**src/rtl/cska_pkg.sv**
```systemverilog
`default_nettype none
// ============================================================================
// Module      : cska_pkg
// Description : Shared types and constants for the sequential carry-skip
//               adder controller and its 4-bit adder slice.
// Revision    : 1.0 - initial release
// ============================================================================
package cska_pkg;

  // Width of the reused adder slice; operands are processed one slice per clock.
  localparam int NIBBLE_W = 4;

  // Controller states; encoding 2'd3 is unused and recovers to IDLE.
  typedef enum logic [1:0] {
    IDLE = 2'd0,
    RUN  = 2'd1,
    DONE = 2'd2
  } state_e;

endpackage : cska_pkg
`default_nettype wire

```
**src/rtl/carry_skip_adder.sv**
```systemverilog
`default_nettype none
// ============================================================================
// Module      : carry_skip_adder
// Description : Purely combinational 4-bit carry-skip adder slice. When every
//               bit propagates, the carry-in bypasses the ripple chain.
// Revision    : 1.0 - initial release
// ============================================================================
module carry_skip_adder
  import cska_pkg::*;
(
  output logic [NIBBLE_W-1:0] sum,
  output logic                carry,
  input  logic [NIBBLE_W-1:0] a,
  input  logic [NIBBLE_W-1:0] b,
  input  logic                cin
);

  logic [NIBBLE_W-1:0] prop;
  logic [NIBBLE_W-1:0] gen;
  logic [NIBBLE_W:0]   rip;

  // Ripple chain for the sum bits, skip mux for the slice carry-out.
  always_comb begin
    prop   = a ^ b;
    gen    = a & b;
    rip    = '0;
    rip[0] = cin;
    for (int i = 0; i < NIBBLE_W; i++) begin
      rip[i+1] = gen[i] | (prop[i] & rip[i]);
    end
    sum   = prop ^ rip[NIBBLE_W-1:0];
    carry = (&prop) ? cin : rip[NIBBLE_W];
  end

endmodule : carry_skip_adder
`default_nettype wire

```
**src/rtl/cska_seq_add_ctrl.sv**
```systemverilog
`default_nettype none
// ============================================================================
// Module      : cska_seq_add_ctrl
// Description : Performs one WIDTH-bit addition by stepping a single 4-bit
//               carry-skip slice across the operands, LSB nibble first, with
//               valid/ready handshakes on both the operand and result sides.
// Revision    : 1.0 - initial release
// ============================================================================
module cska_seq_add_ctrl
  import cska_pkg::*;
#(
  parameter int WIDTH = 16
) (
  input  logic             clk,
  input  logic             rst_n,
  input  logic             in_valid,
  output logic             in_ready,
  input  logic [WIDTH-1:0] a,
  input  logic [WIDTH-1:0] b,
  input  logic             cin,
  output logic             out_valid,
  input  logic             out_ready,
  output logic [WIDTH-1:0] sum,
  output logic             cout,
  output logic             busy
);

  localparam int                NIBBLES  = WIDTH / NIBBLE_W;
  localparam int                IDX_W    = $clog2(NIBBLES);
  localparam logic [IDX_W-1:0]  LAST_IDX = IDX_W'(NIBBLES - 1);

  state_e                state_q, state_d;
  logic [IDX_W-1:0]      idx_q,   idx_d;
  logic [WIDTH-1:0]      a_q,     a_d;
  logic [WIDTH-1:0]      b_q,     b_d;
  logic [WIDTH-1:0]      sum_q,   sum_d;
  logic                  carry_q, carry_d;
  logic                  cout_q,  cout_d;

  logic [NIBBLE_W-1:0]   slice_a;
  logic [NIBBLE_W-1:0]   slice_b;
  logic [NIBBLE_W-1:0]   slice_sum;
  logic                  slice_carry;

  // The slice always sees the nibble selected by the step counter.
  assign slice_a = a_q[idx_q*NIBBLE_W +: NIBBLE_W];
  assign slice_b = b_q[idx_q*NIBBLE_W +: NIBBLE_W];

  carry_skip_adder u_slice (slice_sum, slice_carry, slice_a, slice_b, carry_q);

  // Next-state logic: accept in IDLE, one nibble per clock in RUN, hold in DONE.
  always_comb begin
    state_d = state_q;
    idx_d   = idx_q;
    a_d     = a_q;
    b_d     = b_q;
    sum_d   = sum_q;
    carry_d = carry_q;
    cout_d  = cout_q;
    case (state_q)
      IDLE: begin
        if (in_valid) begin
          a_d     = a;
          b_d     = b;
          carry_d = cin;
          idx_d   = '0;
          state_d = RUN;
        end
      end
      RUN: begin
        sum_d[idx_q*NIBBLE_W +: NIBBLE_W] = slice_sum;
        carry_d = slice_carry;
        if (idx_q == LAST_IDX) begin
          cout_d  = slice_carry;
          idx_d   = '0;
          state_d = DONE;
        end else begin
          idx_d = idx_q + IDX_W'(1);
        end
      end
      DONE: begin
        // Returning to IDLE first means no accept can share the handshake cycle.
        if (out_ready) begin
          state_d = IDLE;
        end
      end
      default: begin
        idx_d   = '0;
        state_d = IDLE;
      end
    endcase
  end

  // State and datapath registers; reset discards any operation in flight.
  always_ff @(posedge clk or negedge rst_n) begin
    if (!rst_n) begin
      state_q <= IDLE;
      idx_q   <= '0;
      a_q     <= '0;
      b_q     <= '0;
      sum_q   <= '0;
      carry_q <= 1'b0;
      cout_q  <= 1'b0;
    end else begin
      state_q <= state_d;
      idx_q   <= idx_d;
      a_q     <= a_d;
      b_q     <= b_d;
      sum_q   <= sum_d;
      carry_q <= carry_d;
      cout_q  <= cout_d;
    end
  end

  assign in_ready  = (state_q == IDLE);
  assign out_valid = (state_q == DONE);
  assign busy      = (state_q == RUN) || (state_q == DONE);
  assign sum       = sum_q;
  assign cout      = cout_q;

endmodule : cska_seq_add_ctrl
`default_nettype wire

```
**config.mk**
```make
export PLATFORM = ihp-sg13g2
export DESIGN_NAME = cska_seq_add_ctrl
export DESIGN_NICKNAME = d
export VERILOG_FILES = /design/src/rtl/cska_pkg.sv /design/src/rtl/carry_skip_adder.sv /design/src/rtl/cska_seq_add_ctrl.sv
export SDC_FILE = /design/constraint.sdc
export NUM_CORES = 1
export LEC_CHECK = 0
export ABC_AREA = 1
export BUFFER_PORTS_ARGS = -buffer_cell sg13g2_buf_4
export CAP_MARGIN = 30
export CORE_MARGIN = 18
export CORE_UTILIZATION = 56
export CTS_BUF_LIST = sg13g2_buf_4 sg13g2_buf_8
export DETAILED_ROUTE_END_ITERATION = 10
export GPL_ROUTABILITY_DRIVEN = 0
export HOLD_SLACK_MARGIN = 0.02
export PLACE_DENSITY = 0.91
export SLEW_MARGIN = 20
export SYNTH_ARGS = -nofsm -noshare
export SYNTH_HDL_FRONTEND = slang
export SYNTH_HIERARCHICAL = 1
export SYNTH_SLANG_ARGS = --single-unit
```
**constraint.sdc**
```tcl
create_clock -name clk -period 1.5 [get_ports clk]
set_input_delay 0.3 -clock clk [delete_from_list [all_inputs] [get_ports clk]]
set_output_delay 0.3 -clock clk [all_outputs]
set_load 0.01 [all_outputs]
```
**ihp-sg13g2_excerpts/config.mk**
```make
# Excerpt of ihp-sg13g2/config.mk
# The design's config.mk overrides what is set with ?=.
export DONT_USE_CELLS += \
sg13g2_lgcp_1 \
sg13g2_sighold \
sg13g2_slgcp_1 \
sg13g2_dfrbp_2
export MIN_ROUTING_LAYER    ?= Metal2
export MAX_ROUTING_LAYER    ?= Metal5
```
**ihp-sg13g2_excerpts/tech.lef**
```lef
# Excerpt of ihp-sg13g2/lef/sg13g2_tech.lef
LAYER Metal1
  TYPE ROUTING ;
  DIRECTION HORIZONTAL ;
  PITCH 0.42 ;
  WIDTH 0.16 ;
END Metal1
LAYER Metal2
  TYPE ROUTING ;
  DIRECTION VERTICAL ;
  PITCH 0.48 ;
  WIDTH 0.20 ;
END Metal2
LAYER Metal3
  TYPE ROUTING ;
  DIRECTION HORIZONTAL ;
  PITCH 0.42 ;
  WIDTH 0.20 ;
END Metal3
LAYER Metal4
  TYPE ROUTING ;
  DIRECTION VERTICAL ;
  PITCH 0.48 ;
  WIDTH 0.20 ;
END Metal4
LAYER Metal5
  TYPE ROUTING ;
  DIRECTION HORIZONTAL ;
  PITCH 0.42 ;
  WIDTH 0.20 ;
END Metal5
# Excerpt of ihp-sg13g2/lef/sg13g2_stdcell.lef
SITE CoreSite
  CLASS CORE ;
  SIZE 0.48 BY 3.78 ;
END CoreSite
```
**ihp-sg13g2_excerpts/setRC.tcl**
```tcl
# Excerpt of ihp-sg13g2/setRC.tcl
# kohm/um and pF/um, for estimates until the routed wires are extracted.
set_layer_rc -layer Metal2 -resistance 2.53519E-03 -capacitance 1.69121E-04
set_layer_rc -layer Metal3 -resistance 1.54329E-03 -capacitance 1.82832E-04
set_layer_rc -layer Metal4 -resistance 6.31424E-04 -capacitance 1.66454E-04
set_layer_rc -layer Metal5 -resistance 6.84051E-04 -capacitance 8.57431E-05
set_wire_rc -signal -resistance 2.07259E-03 -capacitance 1.73072E-04
set_wire_rc -clock -resistance 2.48603E-03 -capacitance 1.44812E-04
```
**ihp-sg13g2_excerpts/cells.lib**
```liberty
/* An excerpt, not the whole library; the values are those that the flow read. It holds, for a
   selection of cell families, the type with the most total area after synthesis of run 1. Some
   cells of the worst setup path after synthesis of run 1 are included. Delay tables are given for
   some arcs of that path, cut to the rows and columns near its slews and loads. Everything else is
   left out. */
/* ihp-sg13g2/lib/sg13g2_stdcell_typ_1p20V_25C.lib */
library (sg13g2_stdcell_typ_1p20V_25C) {
  delay_model : table_lookup;
  capacitive_load_unit (1,pf);
  leakage_power_unit : "1pW";
  time_unit : "1ns";
  voltage_unit : "1V";
  nom_temperature : 25;
  nom_voltage : 1.2;
  operating_conditions (sg13g2_stdcell_typ_1p20V_25C) {
    process : 1;
    temperature : 25;
    voltage : 1.2;
  }
  lu_table_template (TIMING_DELAY_7x7ds1) {
    variable_1 : input_net_transition;
    variable_2 : total_output_net_capacitance;
  }
  cell (sg13g2_a21oi_1) {
    area : 9.072;
    pin (Y) {
      direction : "output";
      function : "!((A1*A2)+B1)";
      max_capacitance : 0.3;
      timing () {
        related_pin : "A2";
        timing_sense : negative_unate;
        timing_type : combinational;
        cell_fall (TIMING_DELAY_7x7ds1) {
          index_1 ("0.0186, 0.0966, 0.174, 0.3294");
          index_2 ("0.001, 0.0234");
          values ( \
            "0.0437264, 0.138243", \
            "0.0725252, 0.175583", \
            "0.0914559, 0.207923", \
            "0.117786, 0.261257" \
          );
        }
      }
    }
    pin (A1) {
      direction : "input";
      capacitance : 0.00301392;
    }
    pin (A2) {
      direction : "input";
      capacitance : 0.00304949;
    }
    pin (B1) {
      direction : "input";
      capacitance : 0.00287829;
    }
  }
  cell (sg13g2_dfrbpq_1) {
    area : 48.9888;
    cell_leakage_power : 510.516;
    pin (Q) {
      direction : "output";
      function : "IQ";
      max_capacitance : 0.3;
      timing () {
        related_pin : "CLK";
        timing_sense : non_unate;
        timing_type : rising_edge;
        cell_rise (TIMING_DELAY_7x7ds1) {
          index_1 ("0.0186, 0.0966");
          index_2 ("0.001, 0.0234, 0.039");
          values ( \
            "0.156312, 0.221556, 0.264872", \
            "0.193883, 0.259702, 0.303134" \
          );
        }
      }
    }
    pin (CLK) {
      direction : "input";
      capacitance : 0.00276968;
    }
    pin (D) {
      direction : "input";
      capacitance : 0.00141962;
    }
    pin (RESET_B) {
      direction : "input";
      capacitance : 0.00508666;
    }
    ff (IQ,IQN) {
      clear : "RESET_B'";
      clocked_on : "CLK";
      next_state : "D";
    }
  }
  cell (sg13g2_inv_1) {
    area : 5.4432;
    cell_leakage_power : 63.0032;
    pin (Y) {
      direction : "output";
      function : "!(A)";
      max_capacitance : 0.3;
    }
    pin (A) {
      direction : "input";
      capacitance : 0.00286745;
    }
  }
  cell (sg13g2_inv_2) {
    area : 7.2576;
    pin (Y) {
      direction : "output";
      function : "!(A)";
      max_capacitance : 0.6;
      timing () {
        related_pin : "A";
        timing_sense : negative_unate;
        timing_type : combinational;
        cell_fall (TIMING_DELAY_7x7ds1) {
          index_1 ("0.0186, 0.0966, 0.174, 0.3294");
          index_2 ("0.001, 0.0468");
          values ( \
            "0.0173028, 0.0716669", \
            "0.0342181, 0.117249", \
            "0.0429622, 0.15119", \
            "0.0539328, 0.201876" \
          );
        }
      }
    }
    pin (A) {
      direction : "input";
      capacitance : 0.00567488;
    }
  }
  cell (sg13g2_nand2_1) {
    area : 7.2576;
    cell_leakage_power : 81.2456;
    pin (Y) {
      direction : "output";
      function : "!(A*B)";
      max_capacitance : 0.3;
      timing () {
        related_pin : "B";
        timing_sense : negative_unate;
        timing_type : combinational;
        cell_rise (TIMING_DELAY_7x7ds1) {
          index_1 ("0.0186, 0.0966");
          index_2 ("0.001, 0.0234");
          values ( \
            "0.0264791, 0.090237", \
            "0.0522366, 0.133473" \
          );
        }
      }
    }
    pin (A) {
      direction : "input";
      capacitance : 0.00288593;
    }
    pin (B) {
      direction : "input";
      capacitance : 0.00297812;
    }
  }
  cell (sg13g2_nand3_1) {
    area : 9.072;
    pin (Y) {
      direction : "output";
      function : "!(A*B*C)";
      max_capacitance : 0.3;
      timing () {
        related_pin : "C";
        timing_sense : negative_unate;
        timing_type : combinational;
        cell_fall (TIMING_DELAY_7x7ds1) {
          index_1 ("0.0186, 0.0966, 0.174");
          index_2 ("0.001, 0.0234");
          values ( \
            "0.0571511, 0.192513", \
            "0.0828929, 0.223763", \
            "0.099889, 0.250183" \
          );
        }
      }
    }
    pin (A) {
      direction : "input";
      capacitance : 0.00287977;
    }
    pin (B) {
      direction : "input";
      capacitance : 0.00300949;
    }
    pin (C) {
      direction : "input";
      capacitance : 0.00297917;
    }
  }
  cell (sg13g2_nor2_2) {
    area : 10.8864;
    pin (Y) {
      direction : "output";
      function : "!(A+B)";
      max_capacitance : 0.3;
      timing () {
        related_pin : "B";
        timing_sense : negative_unate;
        timing_type : combinational;
        cell_rise (TIMING_DELAY_7x7ds1) {
          index_1 ("0.0186, 0.0966, 0.174");
          index_2 ("0.0234, 0.039");
          values ( \
            "0.0993172, 0.144975", \
            "0.133242, 0.179925", \
            "0.161613, 0.212425" \
          );
        }
      }
    }
    pin (A) {
      direction : "input";
      capacitance : 0.00580332;
    }
    pin (B) {
      direction : "input";
      capacitance : 0.00560432;
    }
  }
  cell (sg13g2_o21ai_1) {
    area : 9.072;
    cell_leakage_power : 126.64;
    pin (Y) {
      direction : "output";
      function : "!((A1+A2)*B1)";
      max_capacitance : 0.3;
      timing () {
        related_pin : "A2";
        timing_sense : negative_unate;
        timing_type : combinational;
        cell_rise (TIMING_DELAY_7x7ds1) {
          index_1 ("0.0186, 0.0966");
          index_2 ("0.001, 0.0234");
          values ( \
            "0.0584838, 0.216364", \
            "0.0878974, 0.251992" \
          );
        }
      }
    }
    pin (A1) {
      direction : "input";
      capacitance : 0.00337155;
    }
    pin (A2) {
      direction : "input";
      capacitance : 0.0033406;
    }
    pin (B1) {
      direction : "input";
      capacitance : 0.00320963;
    }
  }
}
```
* After elaboration in Yosys (flattened, before gate mapping)
Index checks and enable logic that the tools add are counted.
** Cells by class
- Bitwise gates (word level) :: 12
- Shift-type cells :: 4
- Reductions and logical operators :: 9
- Add/sub/neg operators :: 2
- Equality and inequality tests :: 6
- Mux-type cells :: 11
** Operators by type and width (number)
- negator 4 -> 34 bit :: 1
- variable shift 4 x 34 -> 16 bit, first input constant :: 1
- variable part select 4 x 34 -> 16 bit :: 1
- variable part select 16 x 5 -> 4 bit :: 2
- bitwise mux 16 bit :: 1
- case mux 2 bit (3 select lines) :: 2
- 2-to-1 mux 2 bit :: 5
- AND reduction 2 bit :: 4
- XOR 4 bit :: 2
- bitwise AND 1 bit :: 4
- bitwise AND 4 bit :: 1
- == test 2 bit, second input constant :: 2
- inequality test 2 bit, second input constant :: 2
- OR 1 bit :: 4
- AND reduction 4 bit :: 1
- AND reduction 3 bit :: 1
- adder 2 x 1 -> 2 bit, second input constant :: 1
- == test 2 x 1 -> 1 bit, second input constant :: 1
- logical NOT 2 bit :: 1
- 2-to-1 mux 1 bit :: 2
- inequality test 2 x 1 -> 1 bit, second input constant :: 1
- case mux 1 bit (2 select lines) :: 1
- nonzero test 2 bit :: 1
- logical OR 1 bit :: 1
- inverter 1 bit :: 1
** Word-level totals
- Register bits :: 54

* Logic depth before layout (Yosys ltp)
Gate-level depths: netlist of run 1.
- Depth after elaboration :: 12
- Depth in mapped cells :: 16

* By module
Netlist of run 1, hierarchy kept.
** Modules (own cells, without submodules)
- cska_seq_add_ctrl :: area an instance 4377.8 um^2, cells each 265, instances 1, seq. area each 2645.4 um^2
- carry_skip_adder :: area an instance 239.5 um^2, cells each 24, instances 1, seq. area each 0.0 um^2

* Least setup slack after synthesis of run 1
Ideal clock, no wire load.
- Path kind :: register -> register
- Start :: register idx_q[0]
- End :: register carry_q
- Data arrival time :: 1.205 ns
- Library setup time :: 0.117 ns
- Setup slack :: 0.178 ns
- Stages on the path, launching flop included :: 17
- Path buffers :: 0
- Clock period less this slack :: 1.322 ns
- Data required time :: 1.383 ns
- Cell sequence :: dfrbpq_1 inv_2 nor2_2 a21oi_1 nand2_1 nor2_2 o21ai_1 nand2_1 nand2_2 nand2_2 nand2_2 nand2_1 nand2_1 nand3_1 nand2_1 nand2_1 nand2_1
** Between the ends
- Word-level cells in the longest chain between the ends :: 12
** RTL lines
- start, declared :: line cska_seq_add_ctrl.sv:33 : logic [IDX_W-1:0] idx_q, idx_d;
- start signal, assigned :: line cska_seq_add_ctrl.sv:106 : idx_q <= idx_d;
- variable part select 16 x 5 -> 4 bit (*) :: line cska_seq_add_ctrl.sv:46 : assign slice_a = a_q[idx_q*NIBBLE_W +: NIBBLE_W];
- net slice_a[0] :: line cska_seq_add_ctrl.sv:40 : logic [NIBBLE_W-1:0] slice_a;
- XOR 4 bit :: line carry_skip_adder.sv:24 : prop = a ^ b;
- bitwise AND 1 bit :: line carry_skip_adder.sv:29 : rip[i+1] = gen[i] | (prop[i] & rip[i]);
- OR 1 bit :: line carry_skip_adder.sv:29
- bitwise AND 1 bit :: line carry_skip_adder.sv:29
- OR 1 bit :: line carry_skip_adder.sv:29
- bitwise AND 1 bit :: line carry_skip_adder.sv:29
- OR 1 bit :: line carry_skip_adder.sv:29
- bitwise AND 1 bit :: line carry_skip_adder.sv:29
- OR 1 bit :: line carry_skip_adder.sv:29
- 2-to-1 mux 1 bit (*) :: line carry_skip_adder.sv:32 : carry = (&prop) ? cin : rip[NIBBLE_W];
- net slice_carry :: line cska_seq_add_ctrl.sv:43 : logic slice_carry;
- case mux 1 bit (2 select lines) (*) :: line cska_seq_add_ctrl.sv:60 : case (state_q)
- end signal, assigned :: line cska_seq_add_ctrl.sv:110 : carry_q <= carry_d;
- end, declared :: line cska_seq_add_ctrl.sv:37 : logic carry_q, carry_d;
The timed path passes the listed nets; every way through them passes the cells marked *.
A chain may end at the register's enable or synchronous reset.

* Worst setup path after layout of run 1
- Start :: register idx_q[1]
- End :: register carry_q
The elaborated chain is that of the path after synthesis.

* The excerpt's cells in the synthesized netlist of run 1
** Instances and area
- dfrbpq_1 :: number 54, total area 2645.4 um^2
- nand2_1 :: number 77, total area 558.8 um^2
- o21ai_1 :: number 54, total area 489.9 um^2
- inv_1 :: number 43, total area 234.1 um^2
- a21oi_1 :: number 9, total area 81.6 um^2
- nor2_2 :: number 6, total area 65.3 um^2
- nand3_1 :: number 2, total area 18.1 um^2
- inv_2 :: number 2, total area 14.5 um^2
- other types (10) :: number 42, total area 509.5 um^2
- all cells :: number 289, total area 4617.3 um^2

* Worst setup path after synthesis of run 1, arc by arc
Ideal clock, no wire load.
** Launch
- Path kind :: register -> register
- Launch clock arrival :: 0.0000 ns
** Arc by arc
- dfrbpq_1 :: pins CLK->Q, edge in and out rise->rise, input slew 0.0000 ns, fanout 6, output load 0.0295 pF, cell delay 0.2295 ns, arrival at the output 0.2295 ns
- inv_2 :: pins A->Y, edge in and out rise->fall, input slew 0.1277 ns, fanout 1, output load 0.0055 pF, cell delay 0.0468 ns, arrival at the output 0.2763 ns
- nor2_2 :: pins B->Y, edge in and out fall->rise, input slew 0.0324 ns, fanout 9, output load 0.0304 pF, cell delay 0.1258 ns, arrival at the output 0.4021 ns
- a21oi_1 :: pins A2->Y, edge in and out rise->fall, input slew 0.1434 ns, fanout 1, output load 0.0029 pF, cell delay 0.0932 ns, arrival at the output 0.4952 ns
- nand2_1 :: pins B->Y, edge in and out fall->rise, input slew 0.0518 ns, fanout 2, output load 0.0087 pF, cell delay 0.0619 ns, arrival at the output 0.5571 ns
- nor2_2 :: pins A->Y, edge in and out rise->fall, input slew 0.0541 ns, fanout 2, output load 0.0060 pF, cell delay 0.0428 ns, arrival at the output 0.6000 ns
- o21ai_1 :: pins A2->Y, edge in and out fall->rise, input slew 0.0273 ns, fanout 2, output load 0.0081 pF, cell delay 0.1124 ns, arrival at the output 0.7123 ns
- nand2_1 :: pins A->Y, edge in and out rise->fall, input slew 0.1166 ns, fanout 1, output load 0.0055 pF, cell delay 0.0801 ns, arrival at the output 0.7924 ns
- nand2_2 :: pins A->Y, edge in and out fall->rise, input slew 0.0603 ns, fanout 2, output load 0.0109 pF, cell delay 0.0475 ns, arrival at the output 0.8399 ns
- nand2_2 :: pins A->Y, edge in and out rise->fall, input slew 0.0409 ns, fanout 2, output load 0.0083 pF, cell delay 0.0508 ns, arrival at the output 0.8907 ns
- nand2_2 :: pins A->Y, edge in and out fall->rise, input slew 0.0485 ns, fanout 2, output load 0.0059 pF, cell delay 0.0356 ns, arrival at the output 0.9262 ns
- nand2_1 :: pins A->Y, edge in and out rise->fall, input slew 0.0341 ns, fanout 1, output load 0.0028 pF, cell delay 0.0427 ns, arrival at the output 0.9690 ns
- nand2_1 :: pins A->Y, edge in and out fall->rise, input slew 0.0387 ns, fanout 2, output load 0.0060 pF, cell delay 0.0437 ns, arrival at the output 1.0127 ns
- nand3_1 :: pins C->Y, edge in and out rise->fall, input slew 0.0408 ns, fanout 1, output load 0.0029 pF, cell delay 0.0759 ns, arrival at the output 1.0886 ns
- nand2_1 :: pins B->Y, edge in and out fall->rise, input slew 0.0586 ns, fanout 1, output load 0.0029 pF, cell delay 0.0459 ns, arrival at the output 1.1345 ns
- nand2_1 :: pins A->Y, edge in and out rise->fall, input slew 0.0335 ns, fanout 1, output load 0.0028 pF, cell delay 0.0425 ns, arrival at the output 1.1770 ns
- nand2_1 :: pins A->Y, edge in and out fall->rise, input slew 0.0317 ns, fanout 1, output load 0.0014 pF, cell delay 0.0275 ns, arrival at the output 1.2045 ns
** At the end point
- Data arrival time :: 1.2045 ns
- Data required time :: 1.3829 ns
- Setup slack :: 0.1784 ns

==> flow_summary.toml, run 1 <==
[route]
routed_wl_um = 8880
antenna_left = 0
drtIter0Drc = 163
vias_per_cell = 5.665
wl_per_cell_um = 22.71
firstDrtPassIters = 4
vias = 2215
drc = 0

[floorplanning]
fp.dieW_um = 126.8
tap_cells = 0
num_rows = 23
start_util_pct = 58.86
die-area_um2 = 16080
io_pins = 57
dieHeight_um = 126.8
core_um2 = 7845

[logic_synthesis]
synthesis.nets = 326
yosysSeqAreaShare_pct = 57.29
synth_seq_cells = 54
synth_mux_area_share_pct = 0
synthesis.area_um2 = 4618
synth_comb_area_leader = "simple AND/OR/NAND/NOR gates"
synth-compound-area-share_pct = 14.26
synthTopCellsByArea = "dfrbpq_1 (57%), nand2_1 (12%), o21ai_1 (11%)"
yosys_warnings = 4
synth_cell_types = 18
synth_top_area_cell = "dfrbpq_1"
synth_xor_area_share_pct = 1.886
synth-simple-area-share_pct = 17.96
syn_avg_cell_area_um2 = 15.98
syn_inst = 289
synth_top_area_share_pct = 57.29

[setup_path]
ff2ff_path_depth = 16
slowest_delay_ns = 0.22
cp_slowest_cell = "dfrbpq_2"
path_buf_inv = 1
start_kind = "flip-flop"
r2r_slack_ns = -0.02
r2r-end = "carry_q"
critPathMaxFanout = 8
cp_common_cell = "nand2_2"
cp-end-kind = "flip-flop"
timing.rr.start = "idx_q[1]"
cp_top_family = "simple AND/OR/NAND/NOR gates"
crit_required_ns = 1.62
crit_type = "flip-flop to flip-flop"
crit_chain = "inv_2 -> nor2_2 -> a22oi_1 -> nand2_2 -> nor2_2 -> o21ai_1 -> nand2_1 -> nand2_2 -> nand2_2 -> nand2_2 -> nand2_2 -> nand2_2 -> nand3_1 -> nand2_1 -> nand2_2 -> nand2_2"
cp.depth = 16
critPathArrivalTime_ns = 1.64

[global_route]
track_usage_pct = 7.806
antenna_found_initial = 0
grt_start_max_net_pins = 9
grt_pass1_wl_um = 13890
grt.overflow.total = 0
grt_pass1_vias = 2289

[timing]
hold_violations = 0
clock.fmax_mhz = 658.7
rsz0062_at_grt = "yes"
period_share_pct = 101.2
worstMarginPinSlew_ns = 0.2300
setup-violations-final = 1
skew_ns = 0.004274
hold_ws_ns = 0.2206
drv_fanout = 0
drv_slew = 0
setup_slack_ns = -0.01825
min_period_ns = 1.518
slew_headroom_pct = 90.83

[placed_design]
place_hpwl_um = 6950
placed_cells = 364
portBuffers = 56

[cts]
clk_pin_slew_ns = 0.05
cts_max_level = 3
numCtsBuffers = 9
cts-root-buf = "buf_4"
cts_hold_buf = 0
cts_buffer_depth = 2
clock-sinks = 54
cts_tree = "done"
clock_latency_ns = 0.24

[hold_path]
hold_path.class = "primary input to flip-flop"
hold_depth = 2
hp-start = "out_ready"
worstHoldEndpoint = "state_q[1]"

[power]
p_leak_uw = 0.1715
power_density_nw_per_um2 = 1044
peakVddDrop_uv = 10070
fin_total_pwr_uw = 6033

[finish]
n_antenna_cell = 0
multi_input_area_um2 = 1602
area_growth_pct = 25.15
ff_latch_area_um2 = 2649
final_cells = 391
nets = 428
fill_cells = 354
drive_above_1_share_pct = 23.79

[flow_run]
max_cap_violations = 0

[run_status]
status = "finished with violations"
violations = "negative setup slack"
[final cells by class]
| cell class | count | area share, % |
|---|---|---|
| repair buffers | 99 | 19.47 |
| clock buffers | 9 | 2.261 |
| flip-flops and latches | 54 | 45.84 |
| multi-input cells | 181 | 27.72 |
| clock inverters | 2 | 0.1884 |
| inverters | 46 | 4.521 |
[worst reg2reg max path, stage delays in order (launching register included)]
cell and delay [ns]:
dfrbpq_2 0.22, inv_2 0.04, nor2_2 0.17, a22oi_1 0.13, nand2_2 0.06, nor2_2 0.04, o21ai_1 0.13, nand2_1 0.10
nand2_2 0.05, nand2_2 0.05, nand2_2 0.05, nand2_2 0.05, nand2_2 0.04, nand3_1 0.10, nand2_1 0.08, nand2_2 0.06
nand2_2 0.04
[flip-flops by register name (all words and copies together) (netlist names)]
signal	cells
b_q	16
sum	16
carry_q	1
state_q	2
a_q	16
cout	1
idx_q	2
[logic make-up (layout without fill, tap and decap cells)]
family                 Yosys count  count (layout)
AND/OR/NAND/NOR                104             104
AO/OA/AOI/OAI                   71              71
flip-flops                      54              54
buffers and inverters           54             156
XOR/XNOR                         6               6
[stage by stage]
step	utilization [%]	setup TNS [ns]	area (um^2)	setup WS, ns
5_1_grt	73.66	-0.3119	5779	-0.1023
4_1_cts	71.95	0	5645	0.01517
3_3_place_gp	69.96	0	5489	0.1303
6_report	73.66	-0.01825	5779	-0.01825
3_5_place_dp	69.96	-0.007054	5489	-0.007054
2_1_floorplan	-	0	4618	0.1783
[report_power, final]
part / switching [uW] / internal (uW) / total, uW
combinational: 1370 / 987 / 2350
sequential: 278 / 2880 / 3160
clock: 295 / 225 / 520
[layout by cell type, fill, tap and decap left out]
master	instances
nand2_1	71
buf_4	65
o21ai_1	54
dfrbpq_1	52
inv_1	44
buf_1	43
nand2_2	15
nor2b_1	9
a22oi_1	8
a21oi_1	8
nor2_2	6
xor2_1	5
inv_2	3
nand3_1	2
dfrbpq_2	2
a21oi_2	1
nor2_1	1
inv_4	1
xnor2_1	1
[cell usage after synthesis]
library cell  count
nand2_2           9
a21oi_1           9
inv_2             2
buf_2             1
nor2_1            1
dfrbpq_1         54
xor2_1            5
inv_4             1
xnor2_1           1
nor2_2            6
a22oi_1           8
nand2_1          77
nand3_1           2
buf_8             3
inv_1            43
nor2b_1           9
buf_4             4
o21ai_1          54
[repair_timing]
item / in CTS / in global routing
pin swaps: 1 / 10
setup buffers: 2 / 14
setup endpoints to repair: 1 / 11
resized for setup: 0 / 10
[worst max-delay path by stage]
stage                        start  endpoint  slack (ns)
after floorplan           idx_q[0]   carry_q        0.18
after CTS                 idx_q[0]   carry_q        0.02
after global placement    idx_q[0]   carry_q        0.13
final                     idx_q[1]   carry_q       -0.02
after global routing      idx_q[1]   carry_q       -0.10
after detailed placement  idx_q[0]   carry_q      -0.007
[metal layers]
| metal | global-route usage (%) | wire length, um | vias to the layer above | share of wire [%] |
|---|---|---|---|---|
| Metal1 | - | - | 1162 | - |
| Metal2 | 19.25 | 4650 | 1008 | 52 |
| Metal3 | 12.54 | 3997 | 45 | 45 |
| Metal4 | 0.2691 | 231 | 0 | 2.6 |
| Metal5 | 0 | 0 | - | 0 |
Note: power is estimated with default switching activity, not from simulation.
==> run 2, diff against run 1 <==
--- a/config.mk
+++ b/config.mk
@@ -8,13 +8,13 @@
 export ABC_AREA = 1
 export BUFFER_PORTS_ARGS = -buffer_cell sg13g2_buf_4
 export CAP_MARGIN = 30
+export CORE_ASPECT_RATIO = 1.75
 export CORE_MARGIN = 18
-export CORE_UTILIZATION = 56
-export CTS_BUF_LIST = sg13g2_buf_4 sg13g2_buf_8
+export CORE_UTILIZATION = 55
 export DETAILED_ROUTE_END_ITERATION = 10
 export GPL_ROUTABILITY_DRIVEN = 0
 export HOLD_SLACK_MARGIN = 0.02
-export PLACE_DENSITY = 0.91
+export PLACE_DENSITY = 0.9
 export SLEW_MARGIN = 20
 export SYNTH_ARGS = -nofsm -noshare
 export SYNTH_HDL_FRONTEND = slang
==> run 2 against run 1 <==
  * The run now ends clean
  * Sequential share of layout area is 0.33 points higher
  * Via count is 1.5% lower
  * Clock skew is 0.0012 ns higher
  * Critical endpoint unchanged
  * Worst setup slack better by 0.090 ns
  * Fmax is 6.3% higher
  * Global-route usage is 0.64 points lower
  * Sequential power hardly changed
==> flow_summary.toml, run 2 (synthesis gave the netlist of run 1 again) <==
[run_status]
status = "finished clean"

[placed_design]
place_hpwl_um = 6869
placed_cells = 367
portBuffers = 56

[floorplanning]
die-area_um2 = 16550
tap_cells = 0
fp.dieW_um = 105.3
dieHeight_um = 157.2
start_util_pct = 57.41
io_pins = 57
core_um2 = 8043
num_rows = 31

[cts]
cts_tree = "done"
clock-sinks = 54
cts_buffer_depth = 2
clock_latency_ns = 0.23
clk_pin_slew_ns = 0.05
numCtsBuffers = 9
cts_hold_buf = 0
cts-root-buf = "buf_4"
cts_max_level = 3

[setup_path]
cp-end-kind = "flip-flop"
crit_required_ns = 1.62
slowest_delay_ns = 0.24
cp_common_cell = "nand2_1"
start_kind = "flip-flop"
crit_type = "flip-flop to flip-flop"
crit_chain = "inv_2 -> nor2_2 -> a21oi_1 -> nand2_1 -> nor2_2 -> o21ai_1 -> nand2_1 -> nand2_2 -> nand2_2 -> nand2_2 -> nand2_1 -> nand2_1 -> nand3_1 -> nand2_1 -> nand2_1 -> nand2_1"
critPathArrivalTime_ns = 1.55
critPathMaxFanout = 7
cp_slowest_cell = "dfrbpq_2"

[route]
top_layer_used = "Metal4"
wl_metal4_um = 593
drc = 0
wl_per_cell_um = 21.57
vias_per_cell = 5.624
drtIter0Drc = 159
drt-metal2-wl_um = 5105
firstDrtPassIters = 4
dr_wl_metal3_um = 2673
vias = 2182
routed_wl_um = 8371
antenna_left = 0

[power]
power_density_nw_per_um2 = 1019
p_leak_uw = 0.1809
fin_total_pwr_uw = 5845
peakVddDrop_uv = 14720

[timing]
drv_slew = 0
clock.fmax_mhz = 700.1
fin_setup_tns_ns = 0
skew_ns = 0.005438
hold_violations = 0
worstMarginPinSlew_ns = 0.2188
setup-violations-final = 0
drv_fanout = 0
slew_headroom_pct = 91.27
period_share_pct = 95.23
min_period_ns = 1.428

[finish]
final_cell_mix = "nand2_1 (76), buf_4 (65), o21ai_1 (54)"
area_growth_pct = 24.24
final_common_cell = "nand2_1"
final_cells = 388
drive_above_1_share_pct = 22.94
multi_input_area_um2 = 1579
fill_cells = 394
ff_latch_area_um2 = 2649
nets = 425
n_antenna_cell = 0

[global_route]
track_usage_pct = 7.168
grt_start_max_net_pins = 9
grt_pass1_vias = 1930
antenna_found_initial = 0
grt.overflow.total = 0
grt_pass1_wl_um = 12440

[hold_path]
hold_path.class = "primary input to flip-flop"

[flow_run]
max_cap_violations = 0
## run 2: final timing paths
kind	cells after the start	end	slack, ns	start
worst max-delay path	16	carry_q	0.07	idx_q[0]
worst min-delay path	2	state_q[1]	0.22	out_ready
worst max register to register	16	carry_q	0.07	idx_q[0]
worst min register to register	2	b_q[15]	0.29	b_q[15]
max in group asynchronous	3	sum[7]	0.79	rst_n
min in group asynchronous	1	a_q[13]	0.28	rst_n
## run 2: what timing repair did
item                                    in CTS  in global routing
resized for setup                            0                  3
endpoints found under the setup margin       0                  6
setup buffers                                0                 10
## run 2: critical path: cells and delay by family, from the launching register on
kind | cells | cell delay [ns]
AOI/OAI and AO/OA | 2 | 0.23
buffers and inverters | 1 | 0.05
DFF | 1 | 0.24
and+or+nand+nor | 13 | 0.80
## run 2: layer usage
metal | track usage, % | vias up
Metal1 | - | 1153
Metal2 | 22.58 | 937
Metal3 | 7.829 | 92
Metal4 | 0.2063 | 0
Metal5 | 0 | -
## run 2: area by class of cell
cell class              instances  share of cell area, %
flip-flops and latches         54                  46.17
multi-input cells             181                  27.51
repair buffers                 96                  19.32
inverters                      46                  4.522
clock buffers                   9                  2.277
clock inverters                 2                 0.1898
## run 2: metrics by stage
step                      utilization, %  setup WS [ns]  instance area, um^2  hold WS, ns
after global placement             68.58         0.1175                 5516       0.2789
after CTS                          70.34        0.02854                 5657       0.2079
final                              71.33        0.07160                 5737       0.2169
after global routing               71.33       -0.03552                 5737       0.1839
after detailed placement           68.58        0.04152                 5516       0.2810
after floorplan                        -         0.1783                 4618       0.2653
## run 2: where the power goes
part / switching (uW) / total [uW] / internal, uW
registers: 284 / 3170 / 2880
logic: 1240 / 2170 / 933
clock network: 279 / 504 / 225
==> run 3, diff against run 2 <==
--- a/config.mk
+++ b/config.mk
@@ -6,15 +6,15 @@
 export NUM_CORES = 1
 export LEC_CHECK = 0
 export ABC_AREA = 1
-export BUFFER_PORTS_ARGS = -buffer_cell sg13g2_buf_4
 export CAP_MARGIN = 30
 export CORE_ASPECT_RATIO = 1.75
-export CORE_MARGIN = 18
-export CORE_UTILIZATION = 55
+export CORE_MARGIN = 20
+export CORE_UTILIZATION = 61
 export DETAILED_ROUTE_END_ITERATION = 10
+export DONT_BUFFER_PORTS = 1
 export GPL_ROUTABILITY_DRIVEN = 0
 export HOLD_SLACK_MARGIN = 0.02
-export PLACE_DENSITY = 0.9
+export PLACE_DENSITY = 0.89
 export SLEW_MARGIN = 20
 export SYNTH_ARGS = -nofsm -noshare
 export SYNTH_HDL_FRONTEND = slang
==> run 3 against run 2 <==
  * Design area fell by 16%
  * Fmax decreased by 0.40%
  * Die area shrank 0.87%
  * Global-route usage shrank 0.72 points
  * Non-clock buffer count decreased by 72
==> flow_summary.toml, run 3 (synthesis gave the netlist of run 1 again) <==
[route]
vias = 1874
drtIter0Drc = 135
antenna_left = 0
routed_wl_um = 7433
firstDrtPassIters = 4
drc = 0
wl_per_cell_um = 23.52
vias_per_cell = 5.930

[hold_path]
hold_depth = 1
worstHoldEndpoint = "state_q[1]"
hold_path.class = "primary input to flip-flop"
hp-start = "out_ready"

[placed_design]
portBuffers = 0
place_hpwl_um = 5903
placed_cells = 298
placed_area_um2 = 4605

[setup_path]
critPathArrivalTime_ns = 1.55
start_kind = "flip-flop"
cp_top_family = "simple AND/OR/NAND/NOR gates"
cp_slowest_cell = "dfrbpq_2"
critPathMaxFanout = 7
timing.rr.start = "idx_q[0]"
crit_required_ns = 1.62
crit_chain = "buf_1 -> nor2_2 -> a21oi_1 -> nand2_1 -> xor2_1 -> nand2_1 -> nand2_2 -> nand2_2 -> nand2_2 -> nand2_2 -> nand2_2 -> nand3_1 -> nand2_1 -> nand2_1 -> nand2_1"
slowest_delay_ns = 0.22
ff2ff_path_depth = 15
path_buf_inv = 1
r2r-end = "carry_q"
crit_type = "flip-flop to flip-flop"
cp-end-kind = "flip-flop"
r2r_slack_ns = 0.07

[floorplanning]
fp.dieW_um = 105.8
tap_cells = 0
io_pins = 57
die-area_um2 = 16400
num_rows = 29
start_util_pct = 64.53
core_um2 = 7156
dieHeight_um = 155.1

[timing]
period_share_pct = 95.61
skew_ns = 0.006425
slew_headroom_pct = 92.94
rsz0062_at_grt = "yes"
hold_ws_ns = 0.1456
min_period_ns = 1.434
worstMarginPinSlew_ns = 0.1769
setup-violations-final = 0
drv_slew = 0
hold_violations = 0
drv_fanout = 0
clock.fmax_mhz = 697.3

[global_route]
grt_pass1_wl_um = 11170
grt_start_max_net_pins = 55
grt_pass1_vias = 1779
grt.overflow.total = 0
antenna_found_initial = 0
track_usage_pct = 6.448

[cts]
cts_max_level = 3
cts_tree = "done"
numCtsBuffers = 9
clock-sinks = 54
cts_buffer_depth = 2
clk_pin_slew_ns = 0.05
clock_latency_ns = 0.23
cts-root-buf = "buf_4"

[finish]
final_cells = 316
nets = 353
final_cell_mix = "nand2_1 (73), o21ai_1 (54), dfrbpq_1 (52)"
n_antenna_cell = 0
final_common_cell = "nand2_1"
ff_latch_area_um2 = 2649
fill_cells = 356
multi_input_area_um2 = 1589
area_growth_pct = 4.401
design_area_um2 = 4821
drive_above_1_share_pct = 10.76

[run_status]
status = "finished clean"

[flow_run]
max_cap_violations = 0
run 3: cell types whose count changed in the layout (fill, tap and decap cells not counted), sizes merged:
| cell | previous run | this run |
|---|---|---|
| buf | 105 | 33 |
run 3: what timing repair did:
| action | in CTS | in global routing |
|---|---|---|
| setup buffers | 0 | 7 |
| hold buffers | 0 | 0 |
| setup endpoints to repair | 1 | 7 |
| gates resized for setup | 2 | 5 |
| pin swaps | 0 | 8 |
| hold endpoints to repair | 0 | 0 |
run 3: worst max-delay path by stage:
stage | cells past startpoint | from | endpoint | slack (ns)
5_1_grt | 15 | idx_q[0] | carry_q | -0.05
6_report | 15 | idx_q[0] | carry_q | 0.07
4_1_cts | 17 | idx_q[0] | carry_q | 0.04
3_5_place_dp | 17 | idx_q[0] | carry_q | -0.003
2_1_floorplan | 16 | idx_q[0] | carry_q | 0.18
3_3_place_gp | 17 | idx_q[0] | carry_q | 0.09
run 3: layer usage:
metal   part of all wire, %  vias up  GRT usage (%)  routed length, um
Metal4                  3.9        0              0                288
Metal3                   36       60          8.611               2711
Metal5                    0        -              0                  0
Metal2                   60      806          18.37               4433
Metal1                    -     1008              -                  -
run 3: layout make-up:
type | count | share of cell area (%)
sequential | 54 | 54.95
clock inverter | 2 | 0.2258
timing repair buffer | 24 | 3.764
multi-input combinational | 181 | 32.97
clock buffer | 9 | 2.710
inverter | 46 | 5.382
run 3: metrics by stage:
| stage | worst slack (ns) | utilization, % | TNS (ns) |
|---|---|---|---|
| after floorplan | 0.1783 | - | 0 |
| after global placement | 0.08976 | 64.35 | 0 |
| after detailed placement | -0.002614 | 64.35 | -0.002614 |
| after CTS | 0.04196 | 66.38 | 0 |
| after global routing | -0.04846 | 67.37 | -0.2505 |
| final | 0.06590 | 67.37 | 0 |
run 3: worst reg2reg max path, stage delays in order, from the launching register on:
cell	delay, ns
dfrbpq_2	0.22
buf_1	0.08
nor2_2	0.12
a21oi_1	0.12
nand2_1	0.08
xor2_1	0.15
nand2_1	0.10
nand2_2	0.05
nand2_2	0.06
nand2_2	0.04
nand2_2	0.05
nand2_2	0.04
nand3_1	0.08
nand2_1	0.05
nand2_1	0.05
nand2_1	0.04
Power of run 3 is not shown: default switching activity piles up to over one toggle a cycle in this logic, so the estimate is an artifact.
